===== config.mk =====
export PLATFORM = asap7
export DESIGN_NAME = attention_tile_sequencer
export DESIGN_NICKNAME = d
export VERILOG_FILES = /design/src/rtl/attention_tile_sequencer.sv
export SDC_FILE = /design/constraint.sdc
export NUM_CORES = 1
export LEC_CHECK = 0
export BUFFER_PORTS_ARGS = -buffer_cell BUFx2_ASAP7_75t_R
export CAP_MARGIN = 20
export CORE_UTILIZATION = 60
export CORNER = BC
export DETAILED_ROUTE_END_ITERATION = 6
export PLACE_DENSITY_LB_ADDON = 0.12
export SYNTH_ARGS = -nofsm -noshare
export SYNTH_HDL_FRONTEND = slang
export SYNTH_SLANG_ARGS = --single-unit

===== constraint.sdc =====
# times in ps, capacitances in fF
create_clock -name clk -period 500 [get_ports clk]
set_input_delay 25 -clock clk [delete_from_list [all_inputs] [get_ports clk]]
set_output_delay 25 -clock clk [all_outputs]
set_load 0.5 [all_outputs]

===== src/rtl/attention_tile_sequencer.sv =====
// Job-level controller for a weight-stationary systolic array: accepts tile jobs,
// loads weights only when the resident tile differs, streams, then reports completion.
module attention_tile_sequencer #(
  parameter int N     = 4,
  parameter int ID_W  = 4,
  parameter int CNT_W = $clog2(3*N+3)
) (
  input  logic                 clk,
  input  logic                 reset,
  input  logic                 job_valid,
  output logic                 job_ready,
  input  logic [ID_W-1:0]      job_weight_id,
  input  logic                 flush,
  output logic                 weight_load_enable,
  output logic [$clog2(N)-1:0] weight_row,
  output logic                 do_process,
  output logic [CNT_W-1:0]     stream_count,
  output logic                 capture_en,
  output logic                 done_valid,
  input  logic                 done_ready,
  output logic [ID_W-1:0]      done_weight_id,
  output logic                 busy,
  output logic [15:0]          jobs_done
);
  localparam int ROW_W = $clog2(N);
  localparam logic [CNT_W-1:0] LAST_ROW  = CNT_W'(N-1);
  localparam logic [CNT_W-1:0] LAST_PROC = CNT_W'(3*N+2);
  localparam logic [CNT_W-1:0] CAP_LO    = CNT_W'(N+2);
  localparam logic [CNT_W-1:0] CAP_HI    = CNT_W'(3*N);

  typedef enum logic [1:0] {IDLE, LOAD, PROC, DONE} state_t;

  state_t            state_q, state_d;
  logic [CNT_W-1:0]  cnt_q, cnt_d;
  logic [ID_W-1:0]   id_q, id_d;
  logic              res_valid_q, res_valid_d;
  logic [ID_W-1:0]   res_id_q, res_id_d;
  logic [15:0]       jobs_done_q, jobs_done_d;

  logic              job_ready_c, wle_c, proc_c, cap_c, done_valid_c;
  logic [ROW_W-1:0]  row_c;
  logic [CNT_W-1:0]  sc_c;
  logic [ID_W-1:0]   dwid_c;

  // Handshakes: a job transfers on an edge where job_valid && job_ready; a completion
  // transfers on an edge where done_valid && done_ready. done_valid holds until taken.
  always_comb begin
    state_d      = state_q;
    cnt_d        = cnt_q;
    id_d         = id_q;
    res_valid_d  = res_valid_q;
    res_id_d     = res_id_q;
    jobs_done_d  = jobs_done_q;
    job_ready_c  = 1'b0;
    wle_c        = 1'b0;
    row_c        = '0;
    proc_c       = 1'b0;
    sc_c         = '0;
    cap_c        = 1'b0;
    done_valid_c = 1'b0;
    dwid_c       = '0;
    case (state_q)
      IDLE: begin
        job_ready_c = 1'b1;
        if (job_valid) begin
          id_d  = job_weight_id;
          cnt_d = '0;
          // A flush on the accept edge invalidates residency, so it cannot be a hit.
          if (res_valid_q && !flush && (job_weight_id == res_id_q)) state_d = PROC;
          else                                                      state_d = LOAD;
        end
      end
      LOAD: begin
        wle_c = 1'b1;
        row_c = cnt_q[ROW_W-1:0];
        if (cnt_q == LAST_ROW) begin
          res_id_d    = id_q;
          res_valid_d = 1'b1;
          cnt_d       = '0;
          state_d     = PROC;
        end else begin
          cnt_d = cnt_q + 1'b1;
        end
      end
      PROC: begin
        proc_c = 1'b1;
        sc_c   = cnt_q;
        cap_c  = (cnt_q >= CAP_LO) && (cnt_q <= CAP_HI);
        if (cnt_q == LAST_PROC) begin
          cnt_d   = '0;
          state_d = DONE;
        end else begin
          cnt_d = cnt_q + 1'b1;
        end
      end
      DONE: begin
        done_valid_c = 1'b1;
        dwid_c       = id_q;
        if (done_ready) begin
          jobs_done_d = jobs_done_q + 16'd1;
          state_d     = IDLE;
        end
      end
      default: state_d = IDLE;
    endcase
    if (flush) res_valid_d = 1'b0;
  end

  always_ff @(posedge clk) begin
    if (!reset) begin
      state_q     <= IDLE;
      cnt_q       <= '0;
      id_q        <= '0;
      res_valid_q <= 1'b0;
      res_id_q    <= '0;
      jobs_done_q <= '0;
    end else begin
      state_q     <= state_d;
      cnt_q       <= cnt_d;
      id_q        <= id_d;
      res_valid_q <= res_valid_d;
      res_id_q    <= res_id_d;
      jobs_done_q <= jobs_done_d;
    end
  end

  // Outputs are forced low while reset is asserted, before the first reset edge too.
  assign job_ready          = reset & job_ready_c;
  assign weight_load_enable = reset & wle_c;
  assign weight_row         = reset ? row_c : '0;
  assign do_process         = reset & proc_c;
  assign stream_count       = reset ? sc_c : '0;
  assign capture_en         = reset & cap_c;
  assign done_valid         = reset & done_valid_c;
  assign done_weight_id     = reset ? dwid_c : '0;
  assign busy               = reset & (state_q != IDLE);
  assign jobs_done          = reset ? jobs_done_q : '0;
endmodule

===== asap7_excerpts/config.mk =====
# Excerpt of asap7/config.mk
# A value set with ?= is a default, which the design's own settings replace.
export DONT_USE_CELLS          = *x1p*_ASAP7* *xp*_ASAP7*
export DONT_USE_CELLS          += SDF* ICG*
export PLACE_DENSITY ?= 0.60
export MIN_ROUTING_LAYER       ?= M2
export MIN_CLK_ROUTING_LAYER   ?= M4
export MAX_ROUTING_LAYER       ?= M7

===== asap7_excerpts/tech.lef =====
# Excerpt of asap7/lef/asap7_tech_1x_201209.lef
LAYER M1
  TYPE ROUTING ;
  DIRECTION VERTICAL ;
  PITCH 0.036 ;
  WIDTH 0.018 ;
END M1
LAYER M2
  TYPE ROUTING ;
  DIRECTION HORIZONTAL ;
  WIDTH 0.018 ;
  PITCH 0.045 0.036 ;
END M2
LAYER M3
  TYPE ROUTING ;
  DIRECTION VERTICAL ;
  PITCH 0.036 ;
  WIDTH 0.018 ;
END M3
LAYER M4
  TYPE ROUTING ;
  DIRECTION HORIZONTAL ;
  PITCH 0.048 ;
  WIDTH 0.024 ;
END M4
LAYER M5
  TYPE ROUTING ;
  DIRECTION VERTICAL ;
  PITCH 0.048 ;
  WIDTH 0.024 ;
END M5
LAYER M6
  TYPE ROUTING ;
  DIRECTION HORIZONTAL ;
  PITCH 0.064 ;
  WIDTH 0.032 ;
END M6
LAYER M7
  TYPE ROUTING ;
  DIRECTION VERTICAL ;
  PITCH 0.064 ;
  WIDTH 0.032 ;
  TYPE ROUTING ;
  DIRECTION VERTICAL ;
END M7
# Excerpt of asap7/lef/asap7sc7p5t_28_R_1x_220121a.lef
SITE asap7sc7p5t
  CLASS CORE ;
  SIZE 0.054 BY 0.270 ;
END asap7sc7p5t

===== asap7_excerpts/setRC.tcl =====
# Excerpt of asap7/setRC.tcl
# Resistance in kohm and capacitance in fF, per um of wire. Final timing uses extracted values instead.
set_layer_rc -layer M2 -resistance 4.62311E-02 -capacitance 1.84542E-01
set_layer_rc -layer M3 -resistance 3.63251E-02 -capacitance 1.53955E-01
set_layer_rc -layer M4 -resistance 2.03083E-02 -capacitance 1.89434E-01
set_layer_rc -layer M5 -resistance 1.93005E-02 -capacitance 1.71593E-01
set_layer_rc -layer M6 -resistance 1.18619E-02 -capacitance 1.76146E-01
set_layer_rc -layer M7 -resistance 1.25311E-02 -capacitance 1.47030E-01
set_wire_rc -signal -resistance 3.23151E-02 -capacitance 1.73323E-01
set_wire_rc -clock -resistance 5.13971E-02 -capacitance 1.44549E-01

===== asap7_excerpts/cells.lib =====
/* Parts of the Liberty data used for synthesis and timing (excerpt, values as in the source).
   Cells: for some kinds of gate, the type with the most instances after synthesis. Some cells of
   the worst setup path after synthesis are included. Delay tables are given for some arcs of that
   path, cut to the rows and columns near its slews and loads. All files have the units and
   conditions of the first. Everything else is left out. */
/* asap7/lib/NLDM/asap7sc7p5t_INVBUF_RVT_FF_nldm_220122.lib.gz */
library (asap7sc7p5t_INVBUF_RVT_FF_nldm_211120) {
  delay_model : table_lookup;
  capacitive_load_unit (1,ff);
  leakage_power_unit : "1pW";
  time_unit : "1ps";
  voltage_unit : "1V";
  nom_temperature : 0;
  nom_voltage : 0.77;
  operating_conditions (PVT_0P77V_0C) {
    process : 1;
    temperature : 0;
    voltage : 0.77;
  }
  cell (INVx1_ASAP7_75t_R) {
    area : 0.04374;
    leakage_power () {
      value : 32.6162;
    }
    pin (Y) {
      direction : output;
      function : "!A";
      max_capacitance : 46.08;
    }
    pin (A) {
      direction : input;
      capacitance : 0.683716;
      rise_capacitance : 0.683678;
      fall_capacitance : 0.683716;
    }
  }
}
/* asap7/lib/NLDM/asap7sc7p5t_SIMPLE_RVT_FF_nldm_211120.lib.gz */
library (asap7sc7p5t_SIMPLE_RVT_FF_nldm_250407) {
  lu_table_template (delay_template_7x7) {
    variable_1 : input_net_transition;
    variable_2 : total_output_net_capacitance;
  }
  cell (AND3x2_ASAP7_75t_R) {
    area : 0.10206;
    pin (Y) {
      direction : output;
      function : "(A * B * C)";
      max_capacitance : 92.16;
      timing () {
        related_pin : "C";
        timing_sense : positive_unate;
        timing_type : combinational;
        cell_rise (delay_template_7x7) {
          index_1 ("5, 10, 20");
          index_2 ("1.44, 2.88");
          values ( \
            "20.8595, 23.7911", \
            "21.5565, 24.4839", \
            "22.8341, 25.763" \
          );
        }
      }
    }
    pin (A) {
      direction : input;
      capacitance : 0.654126;
      rise_capacitance : 0.653265;
      fall_capacitance : 0.654126;
    }
    pin (B) {
      direction : input;
      capacitance : 0.612335;
      rise_capacitance : 0.612335;
      fall_capacitance : 0.60135;
    }
    pin (C) {
      direction : input;
      capacitance : 0.645518;
      rise_capacitance : 0.645518;
      fall_capacitance : 0.633676;
    }
  }
  cell (NAND2x1_ASAP7_75t_R) {
    area : 0.08748;
    pin (Y) {
      direction : output;
      function : "(!A) + (!B)";
      max_capacitance : 46.08;
      timing () {
        related_pin : "B";
        timing_sense : negative_unate;
        timing_type : combinational;
        cell_rise (delay_template_7x7) {
          index_1 ("10, 20");
          index_2 ("0.72, 1.44");
          values ( \
            "7.80387, 9.91639", \
            "10.0462, 12.84" \
          );
        }
      }
    }
    pin (A) {
      direction : input;
      capacitance : 1.07898;
      rise_capacitance : 1.07898;
      fall_capacitance : 1.04531;
    }
    pin (B) {
      direction : input;
      capacitance : 1.08055;
      rise_capacitance : 1.07894;
      fall_capacitance : 1.08055;
    }
  }
  cell (NOR2x1_ASAP7_75t_R) {
    area : 0.08748;
    cell_leakage_power : 45.8729;
    leakage_power () {
      value : 45.8729;
    }
    pin (Y) {
      direction : output;
      function : "(!A * !B)";
      max_capacitance : 46.08;
    }
    pin (A) {
      direction : input;
      capacitance : 1.08944;
      rise_capacitance : 1.05275;
      fall_capacitance : 1.08944;
    }
    pin (B) {
      direction : input;
      capacitance : 1.10419;
      rise_capacitance : 1.10419;
      fall_capacitance : 1.10223;
    }
  }
  cell (OR4x1_ASAP7_75t_R) {
    area : 0.10206;
    pin (Y) {
      direction : output;
      function : "(A) + (B) + (C) + (D)";
      max_capacitance : 46.08;
      timing () {
        related_pin : "B";
        timing_sense : positive_unate;
        timing_type : combinational;
        cell_fall (delay_template_7x7) {
          index_1 ("20, 40");
          index_2 ("0.72, 1.44");
          values ( \
            "26.8262, 29.6945", \
            "30.6761, 33.656" \
          );
        }
      }
      timing () {
        related_pin : "D";
        timing_sense : positive_unate;
        timing_type : combinational;
        cell_fall (delay_template_7x7) {
          index_1 ("10, 20, 40, 80");
          index_2 ("0.72, 1.44, 2.88, 5.76");
          values ( \
            "26.2724, 29.148, 33.85, 41.7729", \
            "27.7786, 30.6621, 35.3639, 43.2724", \
            "30.1552, 33.0999, 37.8695, 45.8455", \
            "33.5614, 36.5843, 41.473, 49.6212" \
          );
        }
      }
    }
    pin (A) {
      direction : input;
      capacitance : 0.65693;
      rise_capacitance : 0.65693;
      fall_capacitance : 0.65538;
    }
    pin (B) {
      direction : input;
      capacitance : 0.613645;
      rise_capacitance : 0.602144;
      fall_capacitance : 0.613645;
    }
    pin (C) {
      direction : input;
      capacitance : 0.612334;
      rise_capacitance : 0.599666;
      fall_capacitance : 0.612334;
    }
    pin (D) {
      direction : input;
      capacitance : 0.630443;
      rise_capacitance : 0.61667;
      fall_capacitance : 0.630443;
    }
  }
  cell (OR5x1_ASAP7_75t_R) {
    area : 0.11664;
    pin (Y) {
      direction : output;
      function : "(A) + (B) + (C) + (D) + (E)";
      max_capacitance : 46.08;
      timing () {
        related_pin : "E";
        timing_sense : positive_unate;
        timing_type : combinational;
        cell_fall (delay_template_7x7) {
          index_1 ("10, 20");
          index_2 ("2.88, 5.76");
          values ( \
            "40.6736, 49.1681", \
            "42.1233, 50.6051" \
          );
        }
      }
    }
    pin (A) {
      direction : input;
      capacitance : 0.56734;
      rise_capacitance : 0.56734;
      fall_capacitance : 0.565436;
    }
    pin (B) {
      direction : input;
      capacitance : 0.522478;
      rise_capacitance : 0.511084;
      fall_capacitance : 0.522478;
    }
    pin (C) {
      direction : input;
      capacitance : 0.520474;
      rise_capacitance : 0.508527;
      fall_capacitance : 0.520474;
    }
    pin (D) {
      direction : input;
      capacitance : 0.52088;
      rise_capacitance : 0.508005;
      fall_capacitance : 0.52088;
    }
    pin (E) {
      direction : input;
      capacitance : 0.561649;
      rise_capacitance : 0.547954;
      fall_capacitance : 0.561649;
    }
  }
}
/* asap7/lib/NLDM/asap7sc7p5t_SEQ_RVT_FF_nldm_220123.lib */
library (asap7sc7p5t_SEQ_RVT_FF_nldm_220123) {
  lu_table_template (delay_template_7x7) {
    variable_1 : input_net_transition;
    variable_2 : total_output_net_capacitance;
  }
  cell (DFFHQNx1_ASAP7_75t_R) {
    area : 0.2916;
    leakage_power () {
      value : 150.698;
    }
    pin (QN) {
      direction : output;
      function : "IQN";
      max_capacitance : 46.08;
      timing () {
        related_pin : "CLK";
        timing_sense : non_unate;
        timing_type : rising_edge;
        cell_fall (delay_template_7x7) {
          index_1 ("5, 10");
          index_2 ("1.44, 2.88, 5.76");
          values ( \
            "35.789, 41.5655, 50.4255", \
            "37.3171, 43.095, 51.954" \
          );
        }
      }
    }
    pin (CLK) {
      direction : input;
      capacitance : 0.52201;
      rise_capacitance : 0.517449;
      fall_capacitance : 0.52201;
    }
    pin (D) {
      direction : input;
      capacitance : 0.62135;
      rise_capacitance : 0.62135;
      fall_capacitance : 0.619256;
    }
    ff (IQN,IQNN) {
      clocked_on : "CLK";
      next_state : "!D";
    }
  }
}

Cells and area after synthesis, for the excerpt's cell types --
Cells by type:
- DFFHQNx1 | count 31, total area 9.040 sq um
- NOR2x1 | count 22, total area 1.925 sq um
- INVx1 | count 21, total area 0.919 sq um
- NAND2x1 | count 15, total area 1.312 sq um
- OR4x1 | count 9, total area 0.919 sq um
- OR5x1 | count 4, total area 0.467 sq um
- AND3x2 | count 1, total area 0.102 sq um
- types not in the excerpt (23) | count 109, total area 11.270 sq um
- total | count 212, total area 25.952 sq um

Cell delays on the worst setup path before layout --
Ideal clock, no wire load.
Launch: path type reg-to-reg, clock arrival at the launching flip-flop 0.0 ps
Arcs:
- DFFHQNx1 | arc CLK to QN, transitions rise to fall, slew at the input 0.0 ps, output load 4.34 fF, arc delay 44.5 ps
- OR4x1 | arc B to Y, transitions fall to fall, slew at the input 31.6 ps, output load 1.12 fF, arc delay 30.7 ps
- OR5x1 | arc E to Y, transitions fall to fall, slew at the input 12.4 ps, output load 4.52 fF, arc delay 45.9 ps
- OR4x1 | arc D to Y, transitions fall to fall, slew at the input 30.4 ps, output load 1.68 fF, arc delay 32.7 ps
- NAND2x1 | arc B to Y, transitions fall to rise, slew at the input 15.3 ps, output load 0.65 fF, arc delay 8.7 ps
- AND3x2 | arc C to Y, transitions rise to rise, slew at the input 13.2 ps, output load 0.62 fF, arc delay 20.3 ps
End of the path: arrival time 182.9 ps, data required time 484.8 ps, slack 301.9 ps

==> impl_results.md <==
* M4 wire len at 31 microns
* Crit Path Category: primary input to output port
* Final Cycle Share at 54.6%
* Share of layout cells above drive strength 1 at roughly 37%
* Grt total ovfl at 0
* XOR/XNOR share of the synthesized area at ~5.7%
* Flop pwr share at 43.0%
* Global Route Usage Sum at about 7.4%
* DRT M2 WL at 165 microns
* Drc violations at 0
* Worst vdd ir at 2.42 mV
* Max-slew violation count at 0
* Via count at 1860
* Clk network pwr share at 23.6%
* Minimum clock period after layout at 273 ps
* Max Cap Violations at 0
* Clock buffer depth at 2
* Worst Path Required at ~480 ps
* Hold path start: flush
* Fmax achieved at 3660 MHz
* CP Capture Type: output port
* Root buf cell: BUFx2
* Chip Width at 8.58 microns
* DR WL M3 at 211 microns
* TritonRoute pass-1 iters at 3
* HPWL Detailed at around 310 microns
* Hold Slack at 4.39 ps
* Reg2reg end: cnt_q[3]
* Worst-margin pin slew at about 140 ps
* IO buf count at 40
* Clock latency on the worst-skew pair at 37 ps
* Post-Route WL at 427 microns
* CTS buffer count at 5
* Crit-path cells: BUFx2 -> INVx1 -> OR3x1 -> INVx1 -> AND3x1 -> BUFx2
* Antenna-violating nets left at 0
* Final Hold Fails at 0
* CP startpoint kind: primary input
* Clk sink count at 31
* Largest net degree at the start of global routing at 40
* Number of global-route vias before repair at 1739
* Worst Path Max Fanout at 39
* Adder-cell share of the synthesized area at 0%
* CP arrival at roughly 250 ps
* Area of the core at 42.3 sq um
* Dpl ws at 227 ps
* Max-slew headroom at 55.7%
* Wirelength per Cell at 1.44 microns
* PwrDens at 9350 mW/mm^2
* Status: finished clean
* CP max stage delay at 79 ps
* Worst-path clk slew at 22 ps
* Net switching power at about 94 uW
* DRT iter0 DRCs at 31
* Skew final at 2.90 ps
* H-tree levels at 2
* Setup TNS at 0 ps
* RSZ-0062 raised after global routing: no
* Die area at 73.5 sq um
* Cell internal pwr at 187 uW
* Placer congestion estimate at 0.507
* Post-synthesis compound-gate area fraction at 14.0%
* Warnings, synthesis at 1
* Reg2reg start: state_q[0]
* Slack of the critical path at 227 ps
* Initial Util at 61.3%
* N_diodes at 0
* Die Ht at 8.58 microns
* Largest family of logic cells by synthesized area: simple AND/OR/NAND/NOR gates
* Post-synthesis sequential area ratio at 34.8%
* Hold crit path type: primary input to flip-flop
* Share of total power in combinational logic at between 30% and 40%
* Avg Cell Area, Syn at approximately 0.12 sq um
* CP Capture Point: capture_en
* Leakage power at 0.0182 uW
* Synth top area cells: DFFHQNx1, NOR2x1, AND2x2, AND3x1, NAND2x1
* Fin nets at around 260
* Final setup viols at 0
* Post-Synthesis Cells at between 200 and 250
* Syn nets at 221
* R2R cell count at 5
* Yosys reg bits at 31
* Area grow syn2layout at 15.7%
* R2r setup slk at approximately 280 ps
* Simple logic cell fraction of the synthesized area at 37.6%
* Netlist cell types at 30
* Post-synth top area share at 34.8%
* Boundary pin count at 41
* DR vias/cell at 6.28
* CTS tree: built
* Sw Share at ~33%
* Synthesized cell area at 26.0 sq um
* PostCTS Resize Cnt at 0
* Worst setup path start: reset
* Top cell type by total area after synthesis: DFFHQNx1
* CP max stage cell: INVx1
* First-pass GRT wire length at 728 microns
* Num rows at 24
cells in the final DEF (no fill, tap or decap), types with 2 or more instances in the layout:
cell and instances:
XNOR2x2 4, AND2x2 17, NOR2x1 22, OAI21x1 3, OA211x2 8, AND3x1 17, OA21x2 4, NAND2x1 15
AO21x1 11, OR4x1 9, XNOR2x1 3, XOR2x2 2, NOR3x1 2, INVx1 21, OR2x2 4, BUFx2 46
OR3x1 13, OR5x1 4, DFFHQNx1 31
area by class of cell:
class / count / area (sq um)
tap: 48 / 1.40
clock inverter: 1 / 0.0729
clock buffer: 7 / 0.714
inverter: 21 / 0.919
sequential: 31 / 9.04
fill: 246 / 12.3
multi-input combinational: 147 / 14.9
timing repair buffer: 41 / 2.99
per-stage QoR:
step / cells / instance area [sq um] / utilization, % / total power [uW]
floorplan: 212 / 26.0 / - / 211
global placement: 287 / 29.2 / 68.9 / 217
detailed placement: 287 / 29.2 / 68.9 / 218
CTS: 296 / 30.0 / 70.9 / 281
global route: 296 / 30.0 / 70.9 / 290
finish: 296 / 30.0 / 70.9 / 281
worst min path at each step:
stage                   to  slack (ps)  depth (start not counted)
2_1_floorplan  res_valid_q          20                          1
3_3_place_gp   res_valid_q          34                          2
3_5_place_dp   res_valid_q          34                          2
4_1_cts        res_valid_q           4                          3
5_1_grt        res_valid_q           4                          3
6_report       res_valid_q           4                          3
cell usage after synthesis, drive strengths merged:
library cell,instances
DFFHQN,31
NOR2,22
INV,21
AND2,18
AND3,18
NAND2,15
BUF,13
OR3,13
AO21,11
OR4,9
OA211,8
XNOR2,7
OA21,4
OR2,4
OR5,4
OAI21,3
NOR3,2
XOR2,2
AND4,1
AO221,1
AO222,1
AO31,1
AOI211,1
AOI21,1
OAI22,1
layer usage:
| layer | vias to the layer above | GRT usage (%) | part of all wire [%] |
|---|---|---|---|
| M7 | - | 0 | 0 |
| M6 | 0 | 0 | 0 |
| M5 | 0 | 2.93 | 4.2 |
| M4 | 29 | 2.58 | 7.3 |
| M3 | 100 | 14.8 | 49 |
| M2 | 950 | 15.7 | 39 |
| M1 | 781 | - | - |
state kept, by name, summed over array words and instances (netlist names):
register	flops
res_valid_q	1
state_q	2
id_q	4
res_id_q	4
cnt_q	4
jobs_done_q	16
logic make-up (layout without fill, tap and decap cells):
family | count (synthesis) | after routing
buffers and inverters | 34 | 70
AOI/OAI and AO/OA | 32 | 32
DFF | 31 | 31
xor gates and xnor gates | 9 | 9
and+or+nand+nor | 106 | 106
power by group through the flow:
stage | sequential [uW] | clock [uW] | combinational (uW)
2_1_floorplan | 113 | 0 | 97.3
3_3_place_gp | 125 | 0 | 92.7
3_5_place_dp | 125 | 0 | 92.9
4_1_cts | 121 | 67.2 | 93.5
5_1_grt | 122 | 70.1 | 98.1
6_report | 121 | 66.3 | 93.7
repair_timing:
action                    CTS  global route
hold endpoints to repair    1             0
setup buffers               0             0
hold buffers                1             0
critical path, delay by kind of cell:
family / cells / cell delay, ps
AND/OR/NAND/NOR: 2 / 66
buffers and inverters: 4 / 151
Note: power is estimated with default switching activity, not from simulation.
